==> src/rtl/lsu.sv <==
`default_nettype none
// ============================================================================
// Module  : lsu
// Brief   : Load/store unit; one request at a time, size-encoded memory
//           accesses, optional byte splitting of misaligned half/word accesses.
// Rev     : 1.0
// ============================================================================
module lsu #(
    parameter int unsigned RD_LAT           = 1,
    parameter bit          SPLIT_MISALIGNED = 1'b1
) (
    input  logic        clk,
    input  logic        rst_n,
    input  logic        req_valid,
    output logic        req_ready,
    input  logic        req_we,
    input  logic [2:0]  req_funct3,
    input  logic [31:0] req_addr,
    input  logic [31:0] req_wdata,
    output logic        rsp_valid,
    output logic [31:0] rsp_rdata,
    output logic        rsp_err,
    output logic [31:0] mem_addr,
    output logic [1:0]  mem_sel,
    output logic        mem_wen,
    output logic [31:0] mem_data_i,
    input  logic [31:0] mem_data_o
);

    typedef enum logic [1:0] {
        IDLE   = 2'd0,
        ACCESS = 2'd1,
        WAIT   = 2'd2,
        RESP   = 2'd3
    } state_t;

    localparam bit         NO_LAT   = (RD_LAT == 0);
    localparam logic [1:0] LAT_INIT = 2'((RD_LAT > 0) ? (RD_LAT - 1) : 0);

    state_t      state_q;
    logic        we_q;
    logic [2:0]  funct3_q;
    logic [31:0] addr_q;
    logic [31:0] wdata_q;
    logic        split_q;
    logic [1:0]  last_q;
    logic [1:0]  byte_q;
    logic [1:0]  lat_q;
    logic [31:0] acc_q;
    logic        rsp_valid_q;
    logic [31:0] rsp_rdata_q;
    logic        rsp_err_q;
    logic [31:0] mem_addr_q;
    logic [1:0]  mem_sel_q;
    logic        mem_wen_q;
    logic [31:0] mem_data_q;

    // Request decode, evaluated on the accept cycle
    logic [1:0]  req_sel_d;
    logic        req_legal_d;
    logic        req_misal_d;
    logic        req_split_d;
    logic        req_err_d;
    logic [1:0]  req_last_d;
    logic [31:0] req_data_d;

    always_comb begin
        req_sel_d   = req_funct3[1:0];
        if (req_we) begin
            req_legal_d = !req_funct3[2] && (req_funct3[1:0] != 2'b11);
        end else begin
            req_legal_d = (req_funct3 != 3'b011) && (req_funct3 != 3'b110) &&
                          (req_funct3 != 3'b111);
        end
        req_misal_d = ((req_sel_d == 2'd1) && req_addr[0]) ||
                      ((req_sel_d == 2'd2) && (req_addr[1:0] != 2'b00));
        req_split_d = req_misal_d && SPLIT_MISALIGNED;
        req_err_d   = !req_legal_d || (req_misal_d && !SPLIT_MISALIGNED);
        req_last_d  = 2'd0;
        if (req_split_d) begin
            req_last_d = (req_sel_d == 2'd2) ? 2'd3 : 2'd1;
        end
        if (req_split_d || (req_sel_d == 2'd0)) begin
            req_data_d = {24'd0, req_wdata[7:0]};
        end else if (req_sel_d == 2'd1) begin
            req_data_d = {16'd0, req_wdata[15:0]};
        end else begin
            req_data_d = req_wdata;
        end
    end

    // Per-byte stepping and load data assembly
    logic [1:0]  byte_nxt_d;
    logic [31:0] addr_nxt_d;
    logic [31:0] wbyte_nxt_d;
    logic [31:0] acc_d;
    logic [31:0] load_d;
    logic [31:0] ext_d;
    logic        step_d;

    always_comb begin
        byte_nxt_d  = byte_q + 2'd1;
        addr_nxt_d  = addr_q + {30'd0, byte_nxt_d};
        wbyte_nxt_d = {24'd0, 8'(wdata_q >> {byte_nxt_d, 3'b000})};
        acc_d       = acc_q | ({24'd0, mem_data_o[7:0]} << {byte_q, 3'b000});
        load_d      = split_q ? acc_d : mem_data_o;
        case (funct3_q)
            3'b000:  ext_d = {{24{load_d[7]}}, load_d[7:0]};
            3'b001:  ext_d = {{16{load_d[15]}}, load_d[15:0]};
            3'b100:  ext_d = {24'd0, load_d[7:0]};
            3'b101:  ext_d = {16'd0, load_d[15:0]};
            default: ext_d = load_d;
        endcase
        // A step either completes a store byte or samples the current load byte
        step_d = ((state_q == ACCESS) && (we_q || NO_LAT)) ||
                 ((state_q == WAIT) && (lat_q == 2'd0));
    end

    always_ff @(posedge clk or negedge rst_n) begin
        if (!rst_n) begin
            state_q     <= IDLE;
            we_q        <= 1'b0;
            funct3_q    <= 3'd0;
            addr_q      <= 32'd0;
            wdata_q     <= 32'd0;
            split_q     <= 1'b0;
            last_q      <= 2'd0;
            byte_q      <= 2'd0;
            lat_q       <= 2'd0;
            acc_q       <= 32'd0;
            rsp_valid_q <= 1'b0;
            rsp_rdata_q <= 32'd0;
            rsp_err_q   <= 1'b0;
            mem_addr_q  <= 32'd0;
            mem_sel_q   <= 2'd0;
            mem_wen_q   <= 1'b0;
            mem_data_q  <= 32'd0;
        end else begin
            rsp_valid_q <= 1'b0;
            rsp_rdata_q <= 32'd0;
            rsp_err_q   <= 1'b0;
            mem_wen_q   <= 1'b0;
            case (state_q)
                IDLE: begin
                    if (req_valid) begin
                        we_q     <= req_we;
                        funct3_q <= req_funct3;
                        addr_q   <= req_addr;
                        wdata_q  <= req_wdata;
                        split_q  <= req_split_d;
                        last_q   <= req_last_d;
                        byte_q   <= 2'd0;
                        acc_q    <= 32'd0;
                        if (req_err_d) begin
                            state_q     <= RESP;
                            rsp_valid_q <= 1'b1;
                            rsp_err_q   <= 1'b1;
                        end else begin
                            state_q    <= ACCESS;
                            mem_addr_q <= req_addr;
                            mem_sel_q  <= req_split_d ? 2'd0 : req_sel_d;
                            mem_wen_q  <= req_we;
                            mem_data_q <= req_data_d;
                        end
                    end
                end
                ACCESS, WAIT: begin
                    if (step_d) begin
                        if (!we_q) begin
                            acc_q <= acc_d;
                        end
                        if (byte_q == last_q) begin
                            state_q     <= RESP;
                            rsp_valid_q <= 1'b1;
                            rsp_rdata_q <= we_q ? 32'd0 : ext_d;
                        end else begin
                            state_q    <= ACCESS;
                            byte_q     <= byte_nxt_d;
                            mem_addr_q <= addr_nxt_d;
                            mem_wen_q  <= we_q;
                            mem_data_q <= wbyte_nxt_d;
                        end
                    end else if (state_q == ACCESS) begin
                        state_q <= WAIT;
                        lat_q   <= LAT_INIT;
                    end else begin
                        lat_q <= lat_q - 2'd1;
                    end
                end
                RESP: begin
                    state_q <= IDLE;
                end
                default: begin
                    state_q <= IDLE;
                end
            endcase
        end
    end

    assign req_ready  = (state_q == IDLE);
    assign rsp_valid  = rsp_valid_q;
    assign rsp_rdata  = rsp_rdata_q;
    assign rsp_err    = rsp_err_q;
    assign mem_addr   = mem_addr_q;
    assign mem_sel    = mem_sel_q;
    assign mem_wen    = mem_wen_q;
    assign mem_data_i = mem_data_q;

endmodule
`default_nettype wire

==> config.mk <==
export PLATFORM = asap7
export DESIGN_NAME = lsu
export DESIGN_NICKNAME = d
export VERILOG_FILES = /design/src/rtl/lsu.sv
export SDC_FILE = /design/constraint.sdc
export NUM_CORES = 1
export LEC_CHECK = 0
export ABC_AREA = 1
export ABC_CLOCK_PERIOD_IN_PS = 640
export BUFFER_PORTS_ARGS = -buffer_cell BUFx2_ASAP7_75t_R
export CAP_MARGIN = 20
export CORE_AREA = 0.8 0.8 15.8 19.7
export CORNER = TC
export DETAILED_ROUTE_END_ITERATION = 10
export DIE_AREA = 0 0 16.6 20.5
export PLACE_DENSITY_LB_ADDON = 0.15
export RECOVER_POWER = 25
export SLEW_MARGIN = 20
export SYNTH_ARGS = -nofsm -noshare
export SYNTH_HDL_FRONTEND = slang
export SYNTH_SLANG_ARGS = --single-unit
==> constraint.sdc <==
# times in ps, capacitances in fF
create_clock -name clk -period 640 [get_ports clk]
set_input_delay 128 -clock clk [delete_from_list [all_inputs] [get_ports clk]]
set_output_delay 128 -clock clk [all_outputs]
set_load 5 [all_outputs]
==> results of run 1 <==
cell families (layout without fill, tap and decap cells):
family          Yosys count  after routing  synth area share
compound gates          418            418             0.261
simple gates            314            314             0.173
buf+inv                 246            439            0.0808
flops                   209            209             0.477
xor+xnor                  7              7           0.00676
fa+ha+maj                 1              1           0.00123
other cells               1            209          0.000263
registers in the layout, summed over array words and instances (netlist names), 3 cells and up:
register    flops
funct3_q        3
mem_addr       32
rsp_rdata      32
acc_q          32
addr_q         32
mem_data_i     32
wdata_q        32
per-layer routing:
metal / part of all wire / GRT usage / up-vias
M7: 0 / 0 / -
M6: 0 / 0 / 0
M5: 0.040 / 0.0302 / 0
M4: 0.11 / 0.0265 / 152
M3: 0.52 / 0.276 / 876
M2: 0.33 / 0.281 / 6528
M1: - / - / 4430
path summary, 6_finish.rpt:
kind                                from              to  slack (ps)  depth (start not counted)
max reg2reg                    byte_q[1]    mem_addr[18]         147                         13
max                            byte_q[1]    mem_addr[18]         147                         13
min                        req_wdata[22]     wdata_q[22]          51                          2
min reg2reg                     lat_q[1]        lat_q[1]          56                          1
max in group asynchronous          rst_n  mem_data_i[15]         306                          3
min in group asynchronous          rst_n    mem_addr[21]          57                          1
synthesized netlist by cell type:
cell type / number
DFFASRHQNx1: 209
INVx1: 175
AO21x1: 169
NOR2x1: 131
OAI21x1: 93
AOI21x1: 75
NAND2x1: 67
OA21x2: 55
BUFx2: 51
AND2x2: 49
AND3x1: 27
OR3x1: 16
AO22x1: 12
AO32x1: 9
BUFx3: 7
NAND3x1: 7
BUFx6f: 5
OR2x2: 5
XOR2x2: 5
BUFx4f: 4
INVx2: 4
NOR2x2: 3
AND4x1: 2
AO22x2: 2
NAND2x2: 2
XNOR2x2: 2
AND2x4: 1
AND4x2: 1
AO221x1: 1
AOI22x1: 1
FAx1: 1
NAND3x2: 1
NOR3x1: 1
OAI22x1: 1
OR4x1: 1
TIEHIx1: 1
layout by cell type (no fill, tap or decap), types with 2 or more instances in the layout:
master / instances
BUFx8: 27
OAI21x1: 93
NAND2x1: 67
AO22x2: 2
NAND2x2: 2
NOR2x2: 3
XOR2x2: 5
OA21x2: 55
NOR2x1: 131
AND3x1: 27
INVx2: 5
AO22x1: 12
BUFx4: 3
AOI21x1: 75
BUFx24: 3
OR2x2: 5
BUFx10: 2
OR3x1: 16
AO21x1: 169
TIEHIx1: 209
XNOR2x2: 2
DFFASRHQNx1: 209
BUFx3: 11
INVx1: 174
NAND3x1: 7
AND4x1: 2
AO32x1: 9
AND2x2: 49
BUFx2: 213
power breakdown:
group	internal [uW]	switching [uW]	leakage, uW
registers	533	113	0.0332
logic	468	747	0.0864
clock network	182	134	0.00830
through the flow:
| step | hold slack, ps | setup WS [ps] |
|---|---|---|
| 6_report | 51.0 | 147 |
| 5_1_grt | 45.3 | 128 |
| 4_1_cts | 48.4 | 153 |
| 3_5_place_dp | 55.8 | 160 |
| 3_3_place_gp | 55.2 | 168 |
| 2_1_floorplan | 53.1 | 195 |
final cells by class:
cell class	count	area (um2)	area share
flip-flops and latches	209	79.2	0.402
inverters	179	7.90	0.0401
tie cells	209	9.14	0.0464
repair buffers	221	17.2	0.0873
clock buffers	39	6.18	0.0314
multi-input cells	740	73.4	0.372
well taps	138	4.02	0.0204
worst reg2reg max path, stage delays in order, from the launching register on:
cell	delay [ps]
DFFASRHQNx1	94
INVx1	34
NOR2x1	26
NOR2x1	15
INVx1	21
FAx1	45
NOR2x2	29
NAND2x1	32
NOR2x1	41
NAND2x2	42
INVx2	17
NAND2x1	32
AOI21x1	21
OAI21x1	19
==> PnR_summary.wiki, run 1 <==
{| class="wikitable"
! Metric !! Value
|-
| Clock edge transition at the registers on the reported setup and hold paths || 17 ps
|-
| Post-detail-place hpwl || 2.52 mm
|-
| Total routed wirelength || 3.54 mm
|-
| Library cell appearing most often on the critical path || NOR2x1
|-
| Chip width || 16.6 um
|-
| Run status || complete, but fails checks
|-
| Post_cts resized || 0
|-
| Count of fill cells added during filler insertion || 1539
|-
| Routed vias/inst || 6.91
|-
| Number of hold buffers added after CTS || 0
|-
| Io pins || 205
|-
| Number of distinct library cell variants in the gate-level netlist after synthesis || 36
|-
| Portion of synthesized cell area occupied by the leading cell type || 0.477
|-
| Number of buffers on the longest clock path || 3
|-
| Worst path bufs/invs || 3
|-
| Fraction of final layout cells sized beyond drive strength 1 || 0.245
|-
| Root Buffer || BUFx4
|-
| Number of global-route vias before repair || 11300
|-
| Peak ir drop on the vdd network || 0.00621 V
|-
| Top area cells in the synthesized netlist || DFFASRHQNx1, AO21x1, NOR2x1
|-
| Cell area reported after detailed placement || 190 um2
|-
| Minimum clock period || 493 ps
|-
| Failing checks || max-slew violations
|-
| Number of setup violations in the final report || 0
|-
| Unrepaired setup endpoints after global routing || false
|-
| Core area || 279 um2
|-
| Share of the yosys chip area belonging to registers || 0.477
|-
| CTS tree || done
|-
| Vias post-DR || 12000
|-
| Utilization of the core after routing || 0.707
|-
| Y dimension of the die || 20.5 um
|-
| Delay of the slowest critical-path stage || 94 ps
|-
| Residual DRC || 0
|-
| Area of the mapped netlist || 166 um2
|-
| Slew at the pin closest to its max-slew limit || 408 ps
|-
| Final number of hold-violating endpoints || 0
|-
| Kind of start point of the critical path || flop
|-
| Max Fclk || 2.03 GHz
|-
| Cell with the largest stage delay on the worst path || DFFASRHQNx1
|-
| Clock latency of the later-clocked register in the worst-skew pair || 98 ps
|-
| Final nets || 1688
|-
| Detailed Route Iter0 Violations || 231
|-
| Total length of routed M3 wires || 1.85 mm
|-
| Number of levels in the clock H-tree || 1
|-
| Largest area contributor in the synthesized netlist || DFFASRHQNx1
|-
| Worst setup EP type || flop
|-
| Endpoint arrival time on the critical path || 566 ps
|-
| Cells after Synth || 1196
|-
| Largest delay contributor family on the critical path || simple AND/OR/NAND/NOR gates
|-
| Drt first pass iters || 4
|-
| GRT overflow || 0
|-
| Required time at the worst-slack endpoint || 713 ps
|-
| Cell total after placement || 1693
|-
| Routed wire per std cell || 2.04 um
|-
| Global-route wire length before repair || 5.63 mm
|-
| Final design area excluding fillers || 197 um2
|-
| Initial standard-cell utilization of the core || 0.596
|-
| Largest net degree at the start of global routing || 147
|-
| Non-filler cells, final || 1735
|-
| Detailed-routing wirelength on M2 || 1.16 mm
|-
| Max Cap Violations || 0
|-
| Overall track demand over capacity in global routing || 0.126
|-
| Wire length on M4 || 392 um
|-
| Setup TNS after final layout || 0 ps
|-
| Number of buffers added by the clock tree synthesis step || 24
|-
| Fin crit share || 0.770
|-
| Maximum net fanout on the critical path || 12
|-
| Antenna Nets Post-Route || 0
|-
| Number of placement rows || 69
|-
| Post-CTS setup buffer count || 0
|-
| Power density over the cells || 11100 mW/mm2
|-
| Final weighted congestion in routability-driven placement || 0.559
|-
| Sinks on Clock Net || 209
|-
| Antenna diode count || 0
|-
| Leakage component of the power || 0.128 uW
|-
| Port Buffer Count || 204
|-
| Critical Setup Path Class || flop to flop
|-
| Path type of the worst min-delay path || input pin to flop
|-
| Total power || 2180 uW
|-
| Avg Synthesized Cell Area || 0.139 um2
|-
| Register bit count reported by yosys || 209
|-
| Number of warnings reported in the yosys synthesis log || 1
|-
| Die footprint || 340 um2
|-
| Max Transition Viols Final || 89
|-
| Largest clock skew in the final design || 8.40 ps
|-
| Critical path cell sequence || INVx1, NOR2x1, NOR2x1, INVx1, FAx1, NOR2x2, NAND2x1, NOR2x1, NAND2x2, INVx2, NAND2x1, AOI21x1, OAI21x1
|-
| Max-slew headroom || -0.275
|-
| Growth of design area from synthesis to finish || 18.7%
|}
Note: power is estimated with default switching activity, not from simulation.
==> run 2: changes to the inputs <==
--- a/config.mk
+++ b/config.mk
@@ -5,14 +5,14 @@
 export SDC_FILE = /design/constraint.sdc
 export NUM_CORES = 1
 export LEC_CHECK = 0
-export ABC_AREA = 1
-export ABC_CLOCK_PERIOD_IN_PS = 640
+export ABC_AREA = 0
+export ABC_CLOCK_PERIOD_IN_PS = 420
 export BUFFER_PORTS_ARGS = -buffer_cell BUFx2_ASAP7_75t_R
 export CAP_MARGIN = 20
-export CORE_AREA = 0.8 0.8 15.8 19.7
+export CORE_AREA = 0.8 0.8 16.7 20.8
 export CORNER = TC
 export DETAILED_ROUTE_END_ITERATION = 10
-export DIE_AREA = 0 0 16.6 20.5
+export DIE_AREA = 0 0 17.5 21.6
 export PLACE_DENSITY_LB_ADDON = 0.15
 export RECOVER_POWER = 25
 export SLEW_MARGIN = 20
==> constraint.sdc (replaced) <==
# times in ps, capacitances in fF
create_clock -name clk -period 420 [get_ports clk]
set_input_delay 84 -clock clk [delete_from_list [all_inputs] [get_ports clk]]
set_output_delay 84 -clock clk [all_outputs]
set_load 5 [all_outputs]
==> PnR_summary.wiki, run 2 <==
{| class="wikitable"
! Metric !! Value
|-
| Number of levels in the clock H-tree || 1
|-
| Number of setup violations in the final report || 0
|-
| Start point of the critical path || byte_q[0]
|-
| Total routed wirelength || 3.56 mm
|-
| List of most frequent post-synthesis cells || DFFASRHQNx1, INVx1, AO21x1, OA21x2, NOR2x1
|-
| Clock latency of the later-clocked register in the worst-skew pair || 98 ps
|-
| Max-slew headroom || -0.0291
|-
| Compound-Gate Fraction of Synth Area || 0.278
|-
| Maximum net fanout on the critical path || 31
|-
| Routed wire per std cell || 2.16 um
|-
| Number of placement rows || 74
|-
| Minimum setup slack among reg-to-reg paths || 32 ps
|-
| Largest area contributor in the synthesized netlist || DFFASRHQNx1
|-
| Path type of the worst min-delay path || input pin to flop
|-
| Post-detail-place hpwl || 2.47 mm
|-
| Max Cap Violations || 0
|-
| Peak ir drop on the vdd network || 0.00786 V
|-
| Most used cells in the layout excluding fill and tap cells || BUFx2, DFFASRHQNx1, TIEHIx1, INVx1, AO21x1
|-
| Crit path capture || rsp_rdata[21]
|-
| Drt first pass iters || 4
|-
| Fraction of final layout cells sized beyond drive strength 1 || 0.322
|-
| Area share of xor/xnor cells in the synthesized design || 0.0151
|-
| Avg Synthesized Cell Area || 0.147 um2
|-
| Antenna Nets Post-Route || 0
|-
| Largest net degree at the start of global routing || 96
|-
| Cell area reported after detailed placement || 186 um2
|-
| Number of buffers on the longest clock path || 3
|-
| Slew at the pin closest to its max-slew limit || 329 ps
|-
| Endpoint arrival time on the critical path || 463 ps
|-
| Setup TNS after final layout || 0 ps
|-
| Number of global-route vias before repair || 10700
|-
| Post-CTS setup buffer count || 0
|-
| Max Fclk || 2.58 GHz
|-
| Worst Reg2Reg Path Length in Cells || 6
|-
| Worst setup EP type || flop
|-
| Power density over the cells || 17000 mW/mm2
|-
| Growth of design area from synthesis to finish || 19.8%
|-
| Overall track demand over capacity in global routing || 0.113
|-
| Number of warnings reported in the yosys synthesis log || 1
|-
| Chip width || 17.5 um
|-
| Global-route wire length before repair || 5.53 mm
|-
| Area of the mapped netlist || 161 um2
|-
| Cell total after placement || 1595
|-
| Number of distinct library cell variants in the gate-level netlist after synthesis || 38
|-
| Fraction of the mapped netlist area in simple logic gates || 0.126
|-
| Antenna diode count || 0
|-
| Final nets || 1589
|-
| Root Buffer || BUFx4
|-
| Routed vias/inst || 7.08
|-
| Die footprint || 378 um2
|-
| Top area cells in the synthesized netlist || DFFASRHQNx1, AO21x1, OA21x2
|-
| Share of the yosys chip area belonging to registers || 0.492
|-
| Dominant cell by count in the synthesized netlist || DFFASRHQNx1
|-
| Share of synthesized cell area in full adder, half adder and majority cells || 0.00127
|-
| Fin crit share || 0.924
|-
| Setup slack of the critical path after layout || 31.7 ps
|-
| Sinks on Clock Net || 209
|-
| Unrepaired setup endpoints after global routing || false
|-
| Core area || 317 um2
|-
| Detailed Route Iter0 Violations || 324
|-
| Cells after Synth || 1092
|-
| Initial standard-cell utilization of the core || 0.507
|-
| Clock edge transition at the registers on the reported setup and hold paths || 17 ps
|-
| Port Buffer Count || 204
|-
| Minimum clock period || 388 ps
|-
| End of the worst register-to-register path || rsp_rdata[21]
|-
| Leakage component of the power || 0.126 uW
|-
| Post-synthesis async set-or-reset flop share || 1.00
|-
| Dominant combinational cell family by area after synthesis || compound AO/OA/AOI/OAI gates
|-
| Place WS || 38.3 ps
|-
| Final weighted congestion in routability-driven placement || 0.565
|-
| Number of buffers added by the clock tree synthesis step || 25
|-
| Run status || complete, but fails checks
|-
| Worst flop-to-flop path startpoint || byte_q[0]
|-
| Residual DRC || 0
|-
| Critical Setup Path Class || flop to flop
|-
| Y dimension of the die || 21.6 um
|-
| Non-filler cells, final || 1650
|-
| Max Transition Viols Final || 45
|-
| Failing checks || max-slew violations
|-
| Register bit count reported by yosys || 209
|-
| Most common cell after layout, fill and taps aside || BUFx2
|-
| Vias post-DR || 11700
|-
| Largest clock skew in the final design || 7.79 ps
|-
| Io pins || 205
|-
| Required time at the worst-slack endpoint || 495 ps
|-
| Portion of synthesized cell area occupied by the leading cell type || 0.492
|-
| Kind of start point of the critical path || flop
|-
| Utilization of the core after routing || 0.608
|-
| Final design area excluding fillers || 193 um2
|-
| GRT overflow || 0
|-
| CTS tree || done
|-
| Final number of hold-violating endpoints || 0
|-
| Flip-flop cell with the highest count after synthesis || DFFASRHQNx1
|}
==> run 2: changes by cell type in the layout (fill, tap and decap cells not counted), sizes merged, moves of 18 or more <==
cell | previous run | this run
AO22 | 14 | 45
AO21 | 169 | 111
AOI21 | 75 | 16
OR3 | 16 | 34
NOR2 | 134 | 80
OAI21 | 93 | 15
OA211 | 0 | 35
BUF | 260 | 281
NAND2 | 69 | 20
OA21 | 55 | 82
==> run 2: how the worst min path moves through the flow <==
stage	startpoint	end	slack, ps	cells after the start
2_1_floorplan	mem_addr[28]	mem_addr[28]	55	1
3_3_place_gp	mem_addr[13]	mem_addr[13]	57	1
3_5_place_dp	mem_addr[28]	mem_addr[28]	58	1
4_1_cts	req_wdata[13]	mem_data_i[13]	2	2
5_1_grt	req_wdata[8]	wdata_q[8]	0.09	2
6_report	req_wdata[23]	mem_data_i[23]	7	2
==> run 2: layout make-up <==
cell class | instances | area [um2]
Clock inverter | 3 | 0.219
Clock buffer | 41 | 6.52
Multi-Input combinational cell | 626 | 67.7
Tie cell | 209 | 9.14
Tap cell | 148 | 4.32
Fill cell | 1729 | 124
Timing Repair Buffer | 240 | 18.2
Sequential cell | 209 | 79.2
Inverter | 174 | 7.61
==> run 2: worst max-delay path, cell delays in order (launching register included) <==
cell and delay (ps):
DFFASRHQNx1 65, BUFx3 56, AO21x1 49, AO22x1 35, AND4x1 54, AO21x1 61
OA21x2 39
==> run 2: report_power, final <==
group          internal (uW)  leakage (uW)  switching, uW
sequential               859        0.0340            185
clock                    297       0.00905            211
combinational            761        0.0829            972
==> run 2: what timing repair did <==
item / 4_1_cts / 5_1_grt
endpoints found under the hold margin: 44 / 12
resized for setup: 0 / 0
hold buffers: 1 / 10
==> run 2: layer usage <==
layer,global-route usage,part of all wire,up-vias,wire (um)
M1,-,-,4315,-
M2,0.270,0.36,6453,1270
M5,0.0241,0.032,0,114
M7,0,0,-,0
M4,0.0322,0.12,128,417
M6,0,0,0,0
M3,0.229,0.49,787,1750
==> run 2: cell families (layout without fill, tap and decap cells) <==
kind of cell | count (synthesis) | in the layout
adder cells (fa/ha/maj) | 1 | 1
other | 1 | 209
buffers and inverters | 256 | 458
flip-flops | 209 | 209
AO/OA/AOI/OAI | 385 | 385
AND/OR/NAND/NOR | 225 | 225
XOR/XNOR | 15 | 15
==> run 2: through the flow <==
step / total power (uW) / hold slack, ps
finish: 3280 / 7.13
global route: 3400 / 0.0912
CTS: 3290 / 1.90
detailed placement: 2780 / 57.7
global placement: 2770 / 57.3
floorplan: 2500 / 55.2
==> run 3: changes to the inputs <==
--- a/config.mk
+++ b/config.mk
@@ -9,10 +9,12 @@
 export ABC_CLOCK_PERIOD_IN_PS = 420
 export BUFFER_PORTS_ARGS = -buffer_cell BUFx2_ASAP7_75t_R
 export CAP_MARGIN = 20
-export CORE_AREA = 0.8 0.8 16.7 20.8
+export CELL_PAD_IN_SITES_DETAIL_PLACEMENT = 0
+export CELL_PAD_IN_SITES_GLOBAL_PLACEMENT = 1
+export CORE_AREA = 0.8 0.8 18.5 23
 export CORNER = TC
 export DETAILED_ROUTE_END_ITERATION = 10
-export DIE_AREA = 0 0 17.5 21.6
+export DIE_AREA = 0 0 19.3 23.8
 export PLACE_DENSITY_LB_ADDON = 0.15
 export RECOVER_POWER = 25
 export SLEW_MARGIN = 20
==> PnR_summary.wiki, run 3 (same netlist as run 2, synthesis figures left out) <==
{| class="wikitable"
! Metric !! Value
|-
| Run status || complete, but fails checks
|-
| Failing checks || max-slew violations
|-
| Global-route wire length before repair || 5.70 mm
|-
| Worst Reg2Reg Path Length in Cells || 6
|-
| Worst flop-to-flop path startpoint || byte_q[0]
|-
| Endpoint arrival time on the critical path || 462 ps
|-
| Most used cells in the layout excluding fill and tap cells || DFFASRHQNx1, TIEHIx1, BUFx2, INVx1, AO21x1
|-
| Routed wire per std cell || 2.29 um
|-
| Post-CTS setup buffer count || 0
|-
| Count of fill cells added during filler insertion || 2119
|-
| Routed vias/inst || 6.95
|-
| Kind of start point of the critical path || flop
|-
| Delay of the slowest critical-path stage || 65 ps
|-
| Unrepaired setup endpoints after global routing || false
|-
| Setup TNS after final layout || 0 ps
|-
| Library cell appearing most often on the critical path || AO21x1
|-
| Grt M3 use || 0.198
|-
| Maximum net fanout on the critical path || 31
|-
| Slew at the pin closest to its max-slew limit || 423 ps
|-
| Post-detail-place hpwl || 2.66 mm
|-
| Number of global-route vias before repair || 10400
|-
| Max Cap Violations || 0
|-
| Core area || 391 um2
|-
| Overall track demand over capacity in global routing || 0.0980
|-
| CTS tree || done
|-
| Critical Setup Path Class || flop to flop
|-
| Number of hold buffers added after CTS || 0
|-
| Die footprint || 459 um2
|-
| Critical path cell sequence || BUFx3, AO21x1, AO22x1, AND4x1, AO21x1, OA21x2
|-
| M2 Resource Use GR || 0.235
|-
| Final nets || 1566
|-
| Max Transition Viols Final || 83
|-
| Worst path bufs/invs || 1
|-
| Final number of hold-violating endpoints || 0
|-
| Root Buffer || BUFx8
|-
| Drt first pass iters || 4
|-
| Area of all sequential standard cells || 79.2 um2
|-
| Post_cts resized || 0
|-
| Worst setup EP type || flop
|-
| Residual DRC || 0
|-
| End of the worst register-to-register path || rsp_rdata[19]
|-
| Combined area of the multi-input logic cells || 67.7 um2
|-
| Number of placement rows || 82
|-
| Minimum setup slack among reg-to-reg paths || 19 ps
|-
| Growth of design area from synthesis to finish || 18.5%
|-
| Global routing's busiest layer || M2
|-
| Critical path depth || 6
|-
| Clock edge transition at the registers on the reported setup and hold paths || 17 ps
|-
| Y dimension of the die || 23.8 um
|-
| Antenna diode count || 0
|-
| Chip width || 19.3 um
|-
| Max-slew headroom || -0.323
|-
| Largest net degree at the start of global routing || 83
|-
| Total routed wirelength || 3.75 mm
|-
| Minimum clock period || 401 ps
|-
| Detailed Route Iter0 Violations || 209
|-
| Cell with the largest stage delay on the worst path || DFFASRHQNx1
|-
| Initial standard-cell utilization of the core || 0.412
|-
| Io pins || 205
|-
| Number of buffers on the longest clock path || 3
|-
| Cell total after placement || 1611
|-
| Antenna Nets Post-Route || 0
|-
| Non-filler cells, final || 1632
|-
| Crit path capture || rsp_rdata[19]
|-
| Largest clock skew in the final design || 7.68 ps
|-
| Number of levels in the clock H-tree || 1
|-
| Required time at the worst-slack endpoint || 481 ps
|-
| Max Fclk || 2.49 GHz
|-
| Number of buffers added by the clock tree synthesis step || 13
|-
| Port Buffer Count || 204
|-
| Peak ir drop on the vdd network || 0.00903 V
|-
| Fin crit share || 0.955
|-
| M4 capacity usage during global routing || 0.0296
|-
| Number of setup violations in the final report || 0
|-
| Vias post-DR || 11300
|-
| Leakage component of the power || 0.124 uW
|-
| GRT overflow || 0
|-
| Largest delay contributor family on the critical path || compound AO/OA/AOI/OAI gates
|-
| Fraction of final layout cells sized beyond drive strength 1 || 0.306
|-
| Clock latency of the later-clocked register in the worst-skew pair || 81 ps
|-
| Start point of the critical path || byte_q[0]
|-
| Sinks on Clock Net || 209
|-
| Final weighted congestion in routability-driven placement || 0.550
|-
| Path type of the worst min-delay path || input pin to flop
|-
| Power density over the cells || 16800 mW/mm2
|}
==> run 3: changes by cell type in the layout (fill, tap and decap cells not counted), sizes merged <==
cell  previous run  this run
BUF            281       247
==> run 3: worst min-delay path by stage <==
stage                   from              to  slack [ps]  cells after the start
2_1_floorplan   mem_addr[28]    mem_addr[28]          55                      1
3_3_place_gp    mem_addr[19]    mem_addr[19]          58                      1
3_5_place_dp    mem_addr[13]    mem_addr[13]          58                      1
4_1_cts                rst_n    mem_addr[22]          10                      1
5_1_grt         req_wdata[9]   mem_data_i[9]          18                      2
6_report       req_wdata[17]  mem_data_i[17]          22                      2
==> run 3: per-stage QoR <==
| stage | power, uW | area, um2 | setup slack, ps | hold WS (ps) | util |
|---|---|---|---|---|---|
| 3_3_place_gp | 2780 | 186 | 38.6 | 57.6 | 0.476 |
| 5_1_grt | 3340 | 191 | 4.40 | 18.1 | 0.488 |
| 4_1_cts | 3230 | 191 | 27.4 | 9.70 | 0.489 |
| 6_report | 3210 | 191 | 18.9 | 21.7 | 0.488 |
| 3_5_place_dp | 2790 | 186 | 32.2 | 57.6 | 0.476 |
| 2_1_floorplan | 2500 | 170 | 0.906 | 55.2 | - |
==> run 3: worst register-to-register path, delay by kind of cell (launching register included) <==
| kind | cells | stage delay (ps) |
|---|---|---|
| AO/OA/AOI/OAI | 4 | 210 |
| buffers and inverters | 1 | 50 |
| flip-flops | 1 | 65 |
| AND/OR/NAND/NOR | 1 | 55 |
==> run 3: final cells by class <==
class / count / share of cell area
clock inverter: 3 / 0.00130
multi-input combinational: 626 / 0.355
inverter: 174 / 0.0399
clock buffer: 18 / 0.0245
tap: 164 / 0.0251
sequential: 209 / 0.415
timing repair buffer: 229 / 0.0914
tie: 209 / 0.0479
==> run 3: power by group <==
group          total [uW]  switching [uW]  leakage, uW  internal [uW]
clock network         440             205      0.00744            235
registers            1040             185       0.0340            859
logic                1720             971       0.0823            753
total                3210            1360        0.124           1850
==> run 3: metal layers <==
layer  wire (um)  part of all wire  vias to the layer above
M6             0                 0                        0
M4           357             0.095                       95
M2          1480              0.40                     6403
M1             -                 -                     4257
M5            96             0.026                        0
M7             0                 0                        -
M3          1810              0.48                      590
